File: src/rtl/console_tx_arbiter.sv
// Round-robin arbiter that merges N_REQ 4-phase valid/ack byte producers into
// the single console output stream through a small ready/valid FIFO.
module console_tx_arbiter #(
   parameter int N_REQ      = 2,
   parameter int DATA_W     = 8,
   parameter int FIFO_DEPTH = 4
) (
   input  logic                        CLK,
   input  logic                        RESET,
   input  logic [N_REQ-1:0]            REQ_valid,
   input  logic [N_REQ*DATA_W-1:0]     REQ_data,
   output logic [N_REQ-1:0]            REQ_ack,
   output logic [DATA_W-1:0]           CONSOLE_OUT,
   output logic                        CONSOLE_OUT_valid,
   input  logic                        CONSOLE_OUT_ready,
   output logic [$clog2(FIFO_DEPTH):0] FIFO_count
);
   localparam int PTR_W = $clog2(FIFO_DEPTH);
   localparam int CNT_W = PTR_W + 1;
   localparam int RR_W  = $clog2(N_REQ);
   localparam int RR_W1 = RR_W + 1;

   typedef enum logic {ST_IDLE = 1'b0, ST_ACK = 1'b1} req_state_t;

   req_state_t          state_r [N_REQ];
   logic [DATA_W-1:0]   mem_r [FIFO_DEPTH];
   logic [PTR_W-1:0]    wr_ptr_r;
   logic [PTR_W-1:0]    rd_ptr_r;
   logic [CNT_W-1:0]    count_r;
   logic [RR_W-1:0]     rr_ptr_r;
   logic [N_REQ-1:0]    eligible_s;
   logic                fifo_full_s;
   logic                fifo_empty_s;
   logic                push_s;
   logic                pop_s;
   logic                grant_vld_s;
   logic [RR_W-1:0]     grant_idx_s;
   logic [RR_W:0]       cand_w_s;
   logic [RR_W-1:0]     cand_s;

   assign fifo_full_s       = (count_r == CNT_W'(FIFO_DEPTH));
   assign fifo_empty_s      = (count_r == {CNT_W{1'b0}});
   assign push_s            = grant_vld_s;
   assign pop_s             = !fifo_empty_s && CONSOLE_OUT_ready;
   assign CONSOLE_OUT_valid = !fifo_empty_s;
   assign CONSOLE_OUT       = fifo_empty_s ? {DATA_W{1'b0}} : mem_r[rd_ptr_r];
   assign FIFO_count        = count_r;

   // Per-requester acknowledge and eligibility decode
   always_comb begin
      for (int i = 0; i < N_REQ; i++) begin
         REQ_ack[i]    = (state_r[i] == ST_ACK);
         eligible_s[i] = REQ_valid[i] && (state_r[i] == ST_IDLE);
      end
   end

   // Round-robin search starting at rr_ptr_r; a full FIFO blocks every grant,
   // even when a pop happens on the same edge
   always_comb begin
      grant_vld_s = 1'b0;
      grant_idx_s = {RR_W{1'b0}};
      cand_w_s    = {RR_W1{1'b0}};
      cand_s      = {RR_W{1'b0}};
      for (int k = 0; k < N_REQ; k++) begin
         cand_w_s = {1'b0, rr_ptr_r} + RR_W1'(k);
         if (cand_w_s >= RR_W1'(N_REQ)) begin
            cand_w_s = cand_w_s - RR_W1'(N_REQ);
         end else begin
            cand_w_s = cand_w_s;
         end
         cand_s = cand_w_s[RR_W-1:0];
         if (!fifo_full_s && !grant_vld_s && eligible_s[cand_s]) begin
            grant_vld_s = 1'b1;
            grant_idx_s = cand_s;
         end else begin
            grant_vld_s = grant_vld_s;
         end
      end
   end

   // Requester handshake FSMs and round-robin pointer
   always_ff @(posedge CLK or negedge RESET) begin
      if (!RESET) begin
         for (int i = 0; i < N_REQ; i++) begin
            state_r[i] <= ST_IDLE;
         end
         rr_ptr_r <= {RR_W{1'b0}};
      end else begin
         for (int i = 0; i < N_REQ; i++) begin
            case (state_r[i])
               ST_IDLE: state_r[i] <= (grant_vld_s && (grant_idx_s == RR_W'(i))) ? ST_ACK : ST_IDLE;
               ST_ACK:  state_r[i] <= REQ_valid[i] ? ST_ACK : ST_IDLE;
               default: state_r[i] <= ST_IDLE;
            endcase
         end
         if (grant_vld_s) begin
            rr_ptr_r <= (grant_idx_s == RR_W'(N_REQ - 1)) ? {RR_W{1'b0}} : grant_idx_s + RR_W'(1);
         end else begin
            rr_ptr_r <= rr_ptr_r;
         end
      end
   end

   // Output FIFO storage, pointers and occupancy
   always_ff @(posedge CLK or negedge RESET) begin
      if (!RESET) begin
         for (int e = 0; e < FIFO_DEPTH; e++) begin
            mem_r[e] <= {DATA_W{1'b0}};
         end
         wr_ptr_r <= {PTR_W{1'b0}};
         rd_ptr_r <= {PTR_W{1'b0}};
         count_r  <= {CNT_W{1'b0}};
      end else begin
         if (push_s) begin
            mem_r[wr_ptr_r] <= REQ_data[int'(grant_idx_s)*DATA_W +: DATA_W];
            wr_ptr_r        <= wr_ptr_r + PTR_W'(1);
         end else begin
            wr_ptr_r <= wr_ptr_r;
         end
         if (pop_s) begin
            rd_ptr_r <= rd_ptr_r + PTR_W'(1);
         end else begin
            rd_ptr_r <= rd_ptr_r;
         end
         case ({push_s, pop_s})
            2'b10:   count_r <= count_r + CNT_W'(1);
            2'b01:   count_r <= count_r - CNT_W'(1);
            default: count_r <= count_r;
         endcase
      end
   end

endmodule

File: config.mk
export PLATFORM = asap7
export DESIGN_NAME = console_tx_arbiter
export DESIGN_NICKNAME = d
export VERILOG_FILES = /design/src/rtl/console_tx_arbiter.sv
export SDC_FILE = /design/constraint.sdc
export NUM_CORES = 1
export LEC_CHECK = 0
export ABC_AREA = 1
export BUFFER_PORTS_ARGS = -buffer_cell BUFx2_ASAP7_75t_R
export CORE_AREA = 1 1 9.2 9.4
export CORNER = BC
export CTS_BUF_LIST = BUFx4_ASAP7_75t_R
export CTS_CLUSTER_DIAMETER = 20
export DETAILED_ROUTE_END_ITERATION = 7
export DIE_AREA = 0 0 10.2 10.4
export PLACE_DENSITY = 0.8
export SLEW_MARGIN = 30
export SYNTH_ARGS = -nofsm -noshare
export SYNTH_HDL_FRONTEND = slang
export SYNTH_SLANG_ARGS = --single-unit
File: constraint.sdc
# times in ps, capacitances in fF
create_clock -name CLK -period 260 [get_ports CLK]
set_clock_uncertainty 20 [all_clocks]
set_input_delay 52 -clock CLK [delete_from_list [all_inputs] [get_ports CLK]]
set_output_delay 52 -clock CLK [all_outputs]
set_load 0.5 [all_outputs]
==> results of run 1 <==
-- layout by cell type (no fill, tap or decap) --
master / count
NAND3x1: 3
TIEHIx1: 42
AO21x1: 36
OAI21x1: 45
BUFx3: 11
OA21x2: 17
AOI211x1: 1
INVx2: 4
INVx3: 3
BUFx4: 5
NOR2x2: 4
NAND2x2: 4
INVx1: 45
NOR2x1: 6
AND2x2: 1
DFFASRHQNx1: 42
BUFx2: 34
BUFx6f: 1
NAND2x1: 28
XOR2x2: 4
AOI21x1: 25
AOI22x1: 1
-- stage by stage --
| stage | util, % | std cells |
|---|---|---|
| finish | 67.7 | 422 |
| global route | 67.7 | 422 |
| CTS | 67.4 | 420 |
| detailed placement | 66.1 | 411 |
| global placement | 66.1 | 411 |
| floorplan | - | 320 |
-- worst reg2reg max path, delay by kind of cell (launching register included) --
kind | cells | stage delay (ps)
simple gates | 5 | 135
compound gates | 1 | 14
flops | 1 | 52
-- sequential cells by signal, summed over array words and instances (netlist names) --
signal,flops
mem_r,32
FIFO_count,3
REQ_ack,2
rd_ptr_r,2
wr_ptr_r,2
rr_ptr_r,1
-- area by class of cell --
cell class	instances	area (um2)	share of cell area [%]
Multi-Input combinational cell	175	18.7	41.8
Sequential cell	42	15.9	35.6
Timing Repair Buffer	46	3.59	8.02
Inverter	49	2.23	4.99
Tie cell	42	1.84	4.11
Tap cell	60	1.75	3.91
Clock buffer	5	0.510	1.14
Clock inverter	3	0.190	0.424
-- routing by layer --
layer / part of all wire, % / wire length, um / track usage, %
M5: 4.3 / 31 / 2.63
M3: 52 / 374 / 18.0
M4: 8.9 / 64 / 2.20
M7: 0 / 0 / 0
M6: 0 / 0 / 0
M2: 35 / 252 / 19.7
-- path summary, 6_finish.rpt --
path	to	slack (ps)	from	cells after the start
setup / recovery	CONSOLE_OUT[6]	5	rd_ptr_r[1]	5
hold / removal	REQ_ack[1]	5	REQ_valid[1]	2
setup reg to reg	mem_r[28]	26	FIFO_count[1]	6
hold reg to reg	mem_r[29]	26	mem_r[29]	3
max in group asynchronous	mem_r[21]	180	RESET	1
min in group asynchronous	mem_r[31]	13	RESET	1
-- repair_timing --
action	in CTS	in global routing
gates resized for setup	2	3
setup buffers	1	2
setup endpoints to repair	9	7
pin swaps	0	1
-- cell families (layout without fill, tap and decap cells) --
kind of cell | count (synthesis) | in the layout | synth area share [%]
AO/OA/AOI/OAI | 125 | 125 | 35.3
buffers and inverters | 61 | 103 | 8.55
AND/OR/NAND/NOR | 46 | 46 | 12.3
flip-flops | 42 | 42 | 42.0
XOR/XNOR | 4 | 4 | 1.69
other | 1 | 42 | 0.116
-- power groups by stage --
stage	Sequential [W]	Combinational [W]	Clock [W]
2_1_floorplan	0.000486	0.000838	0
3_3_place_gp	0.000505	0.000970	0
3_5_place_dp	0.000509	0.000978	0
4_1_cts	0.000497	0.000990	0.000135
5_1_grt	0.000505	0.00105	0.000140
6_report	0.000499	0.000998	0.000134
==> qor.txt, run 1 <==
Status = finished, final reports clean
Top_reg_cell synth = DFFASRHQNx1
Max VDD drop = 0.00695 V
Via total after detailed routing = 2712
Cts hold-fix bufs = 0
Starting Density = 57.3%
DRC = 0
Proportion of layout cells with a drive suffix above 1 = 24.3%
Final WS setup = 5.40 ps
Share of power burned in registers = 30.6%
DRT Pass-1 Iters = 3
Clock power share = 8.2%
Slowest CP cell = DFFASRHQNx1
DP Worst Slack = 22.8 ps
First-pass GRT wire length = 1190 um
Final HPWL DP = 545 um
CP endpoint kind = output port
Critical-path cell list = BUFx6f -> AO21x1 -> AO21x1 -> AOI21x1 -> BUFx2
Logic pwr share = 61.2%
Synth top area share = 42.0%
Psw = 0.000741 W
Post-synth top cells = 46 x INVx1, 45 x OAI21x1, 42 x DFFASRHQNx1
Min-Delay Path Class = input port to flop
Worst-path maximum fanout = 16
Final period util = 97.9%
Critical path arrival = 183 ps
Vias in the first global route = 2568
MaxCap Viol Count = 0
DR vias/cell = 6.43
Routed Antenna Nets = 0
Peak Freq = 3.93 GHz
WP data required = 188 ps
Slew @ Worst Pin = 138 ps
N_diodes = 0
Synth area leader = DFFASRHQNx1
Total CTS buffers = 5
Final hold vios = 0
Post-Syn Area = 37.9 um2
TNS Setup = 0 ps
Area grow syn2layout = 18.2%
Power Density = 36400 nW/um2
Static leakage = 19.6 nW
Slew Limit Fails = 0
Fillers = 377
Total power = 0.00163 W
Count of final setup violators = 0
Bufs and invs on worst path = 2
WL per Instance = 1.71 um
Max-slew headroom = 57.0%
Die area = 106 um2
Die outline width = 10.2 um
Overflow after GRT = 0
Final hold slack = 4.72 ps
Switching share of power = 45.4%
Sinks on Clock Net = 42
FP Rows = 30
Startpoint Class = flop
Maximum number of pins on one net before global-route repair = 43
Number of synthesized register bits = 42
Core area = 66.0 um2
Final Critical Period = 255 ps
Worst path most repeated cell = AO21x1
TritonCTS clock tree = built
Pint = 0.000890 W
Die height = 10.4 um
Synth warn = 1
I/O pin count = 35
Root buf cell = BUFx4
CP max stage delay = 53 ps
Cell family with most CP delay = flip-flops
Total Wirelength = 722 um
DRT iter0 DRCs = 25
Total GRT Usage = 8.72%
CP Class = flop to output port
Clock-pin transition on the worst setup and hold timing paths = 20 ps
Mapped Avg Cell Area = 0.136 um2
Sequential element share of the synthesized area = 42.0%
Clk Latency, worst-skew pair = 43 ps
Nets = 382
RSZ-0062 raised after global routing = false
Post-route cell area = 44.7 um2
Post-synth ARST share = 100%
Most common cell in the synthesized netlist = INVx1
H-tree depth = 2
GP Congestion = 0.565
Cell Area, Placed = 43.6 um2
I/O Buffers = 34
Top cells by area, synth = DFFASRHQNx1 42%, OAI21x1 14%, AO21x1 8.3%
Bufs on Longest Clock Path = 2
Count of cell types in the netlist = 21
Syn Inst Count = 279
No activity file was read; power rests on OpenSTA's default activity.
==> inputs of run 2 (changes only) <==
--- a/config.mk
+++ b/config.mk
@@ -6,14 +6,14 @@
 export NUM_CORES = 1
 export LEC_CHECK = 0
 export ABC_AREA = 1
-export BUFFER_PORTS_ARGS = -buffer_cell BUFx2_ASAP7_75t_R
 export CORE_AREA = 1 1 9.2 9.4
 export CORNER = BC
 export CTS_BUF_LIST = BUFx4_ASAP7_75t_R
 export CTS_CLUSTER_DIAMETER = 20
 export DETAILED_ROUTE_END_ITERATION = 7
 export DIE_AREA = 0 0 10.2 10.4
-export PLACE_DENSITY = 0.8
+export DONT_BUFFER_PORTS = 1
+export PLACE_DENSITY = 0.75
 export SLEW_MARGIN = 30
 export SYNTH_ARGS = -nofsm -noshare
 export SYNTH_HDL_FRONTEND = slang
==> run 2 against run 1 <==
Non-clock buffer count fell by 30. Combinational power down 8.8%. Critical path depth fell by 2. Cell count down 7.1%. Flip-flop and latch count unchanged. Critical endpoint unchanged.
==> qor.txt, run 2 (synthesis results as in run 1) <==
I/O pin count = 35
Maximum number of pins on one net before global-route repair = 43
DRC = 0
Count of final setup violators = 0
Min-Delay Path Class = input port to flop
Overflow after GRT = 0
Via total after detailed routing = 2613
Area grow syn2layout = 12.2%
Final cell count without fillers = 392
Final Critical Period = 251 ps
Final HPWL DP = 511 um
Largest register FFs = 32
TritonCTS clock tree = built
Clock-pin transition on the worst setup and hold timing paths = 19 ps
MaxCap Viol Count = 0
WP data required = 188 ps
Total Wirelength = 693 um
Static leakage = 18.2 nW
Vias in the first global route = 2347
WL per Instance = 1.77 um
Final hold vios = 0
Critical path arrival = 179 ps
Starting Density = 57.3%
Max-slew headroom = 54.8%
Worst-path maximum fanout = 9
Sinks on Clock Net = 42
Status = finished, final reports clean
M4 routed WL = 75 um
Bufs on Longest Clock Path = 2
GP Congestion = 0.548
Die height = 10.4 um
N_diodes = 0
M3 routed WL = 351 um
Peak Freq = 3.98 GHz
Die area = 106 um2
FF-to-FF Start = FIFO_count[2]
Crit path capture = CONSOLE_OUT[6]
Total power = 0.00155 W
Root buf cell = BUFx4
Max VDD drop = 0.00629 V
DR vias/cell = 6.67
CP endpoint kind = output port
Total CTS buffers = 5
Clk Latency, worst-skew pair = 42 ps
CP Class = flop to output port
Nets = 352
FP Rows = 30
Commonest cells after routing, fill and taps aside = 45 x INVx1, 45 x OAI21x1, 42 x DFFASRHQNx1, 42 x TIEHIx1, 36 x AO21x1
Proportion of layout cells with a drive suffix above 1 = 17.5%
Cells after DPL = 377
DRT M2 WL = 238 um
Total GRT Usage = 8.55%
First-pass GRT wire length = 1140 um
Slew Limit Fails = 0
I/O Buffers = 0
Final period util = 96.7%
Slew @ Worst Pin = 144 ps
Power Density = 36600 nW/um2
Top reg by flops = mem_r
Critical path origin = FIFO_count[2]
TNS Setup = 0 ps
DRT Pass-1 Iters = 2
Routed Antenna Nets = 0
Die outline width = 10.2 um
Startpoint Class = flop
R2R cell count = 6
Reg2reg setup slack = 34 ps
Reg-to-Reg End = mem_r[18]
Core area = 66.0 um2
H-tree depth = 2
DRT iter0 DRCs = 39
RSZ-0062 raised after global routing = false
run 2: worst min path at each step:
| stage | startpoint | cells after the start | slack (ps) | endpoint |
|---|---|---|---|---|
| CTS | REQ_valid[1] | 2 | 0.2 | REQ_ack[1] |
| detailed placement | RESET | 0 | 16 | mem_r[24] |
| global route | REQ_valid[0] | 2 | 1 | REQ_ack[0] |
| floorplan | RESET | 0 | 15 | FIFO_count[0] |
| global placement | RESET | 0 | 16 | mem_r[8] |
| finish | REQ_valid[0] | 2 | 2 | REQ_ack[0] |
run 2: power breakdown:
group	total [W]	switching [W]	internal, W
Clock	0.000136	0.0000840	0.0000516
Combinational	0.000910	0.000548	0.000362
Sequential	0.000508	0.0000897	0.000418
Total	0.00155	0.000721	0.000832
run 2: through the flow:
step                setup slack (ps)  area (um2)  utilization (%)  hold slack, ps
floorplan                       41.1        39.7                -            15.1
global placement                32.6        41.2             62.3            16.1
detailed placement              30.8        41.2             62.3            16.0
CTS                           0.0389        42.2             63.8           0.164
global route                    1.39        42.5             64.3            1.38
finish                          8.68        42.5             64.3            1.74
run 2: cell type report:
class	instances	area, um2
inverter	49	2.22
tap	60	1.75
timing repair buffer	16	1.34
tie	42	1.84
sequential	42	15.9
fill	384	23.5
clock inverter	3	0.204
clock buffer	5	0.510
multi-input combinational	175	18.7
run 2: layer usage:
metal | global-route usage (%) | up-vias | share of wire, %
M3 | 16.9 | 167 | 51
M4 | 2.91 | 27 | 11
M2 | 19.8 | 1453 | 34
M5 | 2.43 | 0 | 4.2
M7 | 0 | - | 0
M6 | 0 | 0 | 0
M1 | - | 966 | -
run 2: worst max-delay path, cell delays in order (launching register included):
cell         delay [ps]
DFFASRHQNx1          62
INVx2                25
NOR2x2               29
AOI21x1              16
run 2: timing repair:
action,CTS,global route
pin swaps,0,0
setup endpoints to repair,9,8
setup buffers,0,3
hold buffers,3,1
gates resized for setup,1,1
hold endpoints to repair,44,1
==> inputs of run 3 (changes only) <==
--- a/config.mk
+++ b/config.mk
@@ -6,14 +6,13 @@
 export NUM_CORES = 1
 export LEC_CHECK = 0
 export ABC_AREA = 1
-export CORE_AREA = 1 1 9.2 9.4
+export CORE_AREA = 1 1 10.3 10.5
 export CORNER = BC
 export CTS_BUF_LIST = BUFx4_ASAP7_75t_R
 export CTS_CLUSTER_DIAMETER = 20
 export DETAILED_ROUTE_END_ITERATION = 7
-export DIE_AREA = 0 0 10.2 10.4
+export DIE_AREA = 0 0 11.3 11.5
 export DONT_BUFFER_PORTS = 1
-export PLACE_DENSITY = 0.75
 export SLEW_MARGIN = 30
 export SYNTH_ARGS = -nofsm -noshare
 export SYNTH_HDL_FRONTEND = slang
==> run 3 against run 2 <==
Sequential power about the same. Fmax increased by 0.27%. Sequential share of layout area decreased by 0.13 points. Critical path depth unchanged. Wire length increased by 5.2%. Core utilization decreased by 14 points. Combinational power about the same. Largest power group unchanged. Final area increased by 0.34%. Worst setup slack improved by 0.68 ps. Cell count increased by 1.5%.
==> qor.txt, run 3 (synthesis results as in run 1) <==
Routed Antenna Nets = 0
CP endpoint kind = output port
Vias in the first global route = 2455
Static leakage = 18.3 nW
Max-slew headroom = 54.6%
Sinks on Clock Net = 42
FP Rows = 34
Psw = 0.000719 W
GP Congestion = 0.533
Switching share of power = 46.2%
Top reg by flops = mem_r
Maximum number of pins on one net before global-route repair = 43
Critical path origin = FIFO_count[0]
Proportion of layout cells with a drive suffix above 1 = 17.0%
Largest register FFs = 32
Cell Area, Placed = 41.5 um2
Final HPWL DP = 546 um
Worst-path maximum fanout = 9
Starting Density = 44.7%
Bufs and invs on worst path = 0
Core area = 84.8 um2
Total Wirelength = 729 um
FF-to-FF Start = FIFO_count[1]
Final Critical Period = 251 ps
TNS Setup = 0 ps
DR vias/cell = 6.49
Worst Hold Path EP = rd_ptr_r[0]
Logic pwr share = 58.4%
Bufs on Longest Clock Path = 2
DRT Pass-1 Iters = 2
Nets = 350
TritonCTS clock tree = built
Count of final setup violators = 0
WP data required = 188 ps
Cell family with most CP delay = flip-flops
RSZ-0062 raised after global routing = false
DRT iter0 DRCs = 54
Fillers = 457
Clk Latency, worst-skew pair = 42 ps
Hold_sp = CONSOLE_OUT_ready
Die outline width = 11.3 um
Min-Delay Path Class = input port to flop
First-pass GRT wire length = 1220 um
Reg2reg setup slack = 29 ps
Sequential cell area = 15.9 um2
Max VDD drop = 0.00863 V
Util after Layout = 50.3%
N_diodes = 0
I/O pin count = 35
Power Density = 36500 nW/um2
Critical-path cell list = NAND2x2 -> NOR2x2 -> AOI21x1
H-tree depth = 2
WHS Path Cells = 2
Total GRT Usage = 7.36%
Root buf cell = BUFx4
I/O Buffers = 0
Final period util = 96.4%
R2R cell count = 5
Status = finished, final reports clean
Total CTS buffers = 5
Pint = 0.000837 W
MaxCap Viol Count = 0
Startpoint Class = flop
Total power = 0.00156 W
Clock power share = 8.8%
Die area = 130 um2
CP max stage delay = 62 ps
Reg-to-Reg End = mem_r[7]
Peak Freq = 3.99 GHz
Final hold vios = 0
Area grow syn2layout = 12.6%
Critical path arrival = 179 ps
Post-route cell area = 42.6 um2
Clock-pin transition on the worst setup and hold timing paths = 18 ps
Commonest cells after routing, fill and taps aside = 45 x INVx1, 45 x OAI21x1, 42 x DFFASRHQNx1, 42 x TIEHIx1, 36 x AO21x1
DRC = 0
Overflow after GRT = 0
Via total after detailed routing = 2582
Die height = 11.5 um
Slew Limit Fails = 0
Slew @ Worst Pin = 145 ps
Slowest CP cell = DFFASRHQNx1
CP Class = flop to output port
Multi-input logic area = 18.7 um2
Share of power burned in registers = 32.8%
WL per Instance = 1.83 um
## run 3: cell types whose count changed in the layout (fill, tap and decap cells not counted)
cell    previous run  this run
INVx2              4         5
INVx3              3         1
BUFx3             12        10
BUFx4              5         6
BUFx2              4         3
BUFx6f             0         1
## run 3: final cells by class
type | instances | share of cell area, %
Sequential cell | 42 | 37.3
Clock buffer | 6 | 1.44
Tap cell | 68 | 4.65
Tie cell | 42 | 4.31
Clock inverter | 2 | 0.274
Timing Repair Buffer | 14 | 2.91
Inverter | 49 | 5.20
Multi-Input combinational cell | 175 | 43.9
## run 3: timing repair
action / in CTS / in global routing
gates resized for setup: 2 / 0
cloned: 0 / 0
endpoints found under the setup margin: 9 / 8
endpoints found under the hold margin: 44 / 0
hold buffers: 3 / 0
setup buffers: 0 / 2
## run 3: how the worst max path moves through the flow
stage | to | depth (start not counted)
5_1_grt | CONSOLE_OUT[6] | 3
2_1_floorplan | mem_r[0] | 6
3_5_place_dp | CONSOLE_OUT[0] | 3
4_1_cts | CONSOLE_OUT[0] | 3
6_report | CONSOLE_OUT[6] | 3
3_3_place_gp | CONSOLE_OUT[0] | 3
## run 3: metal layers
metal	up-vias	routed length (um)	global-route usage, %
M1	962	-	-
M2	1455	267	17.2
M3	136	367	14.7
M4	29	62	1.99
M5	0	31	2.22
M6	0	0	0
M7	-	0	0
## run 3: power groups by stage
stage                     sequential (W)  clock [W]  combinational (W)
after floorplan                 0.000486          0           0.000838
final                           0.000510   0.000136           0.000909
after CTS                       0.000514   0.000138           0.000906
after detailed placement        0.000520          0           0.000897
after global routing            0.000518   0.000145           0.000962
after global placement          0.000518          0           0.000892
## run 3: stage by stage
step,std cells,setup WS (ps),hold WS [ps]
finish,398,9.36,3.49
global route,398,1.09,0.775
CTS,396,3.25,2.26
detailed placement,385,33.9,16.4
global placement,385,35.9,16.3
floorplan,320,41.1,15.1
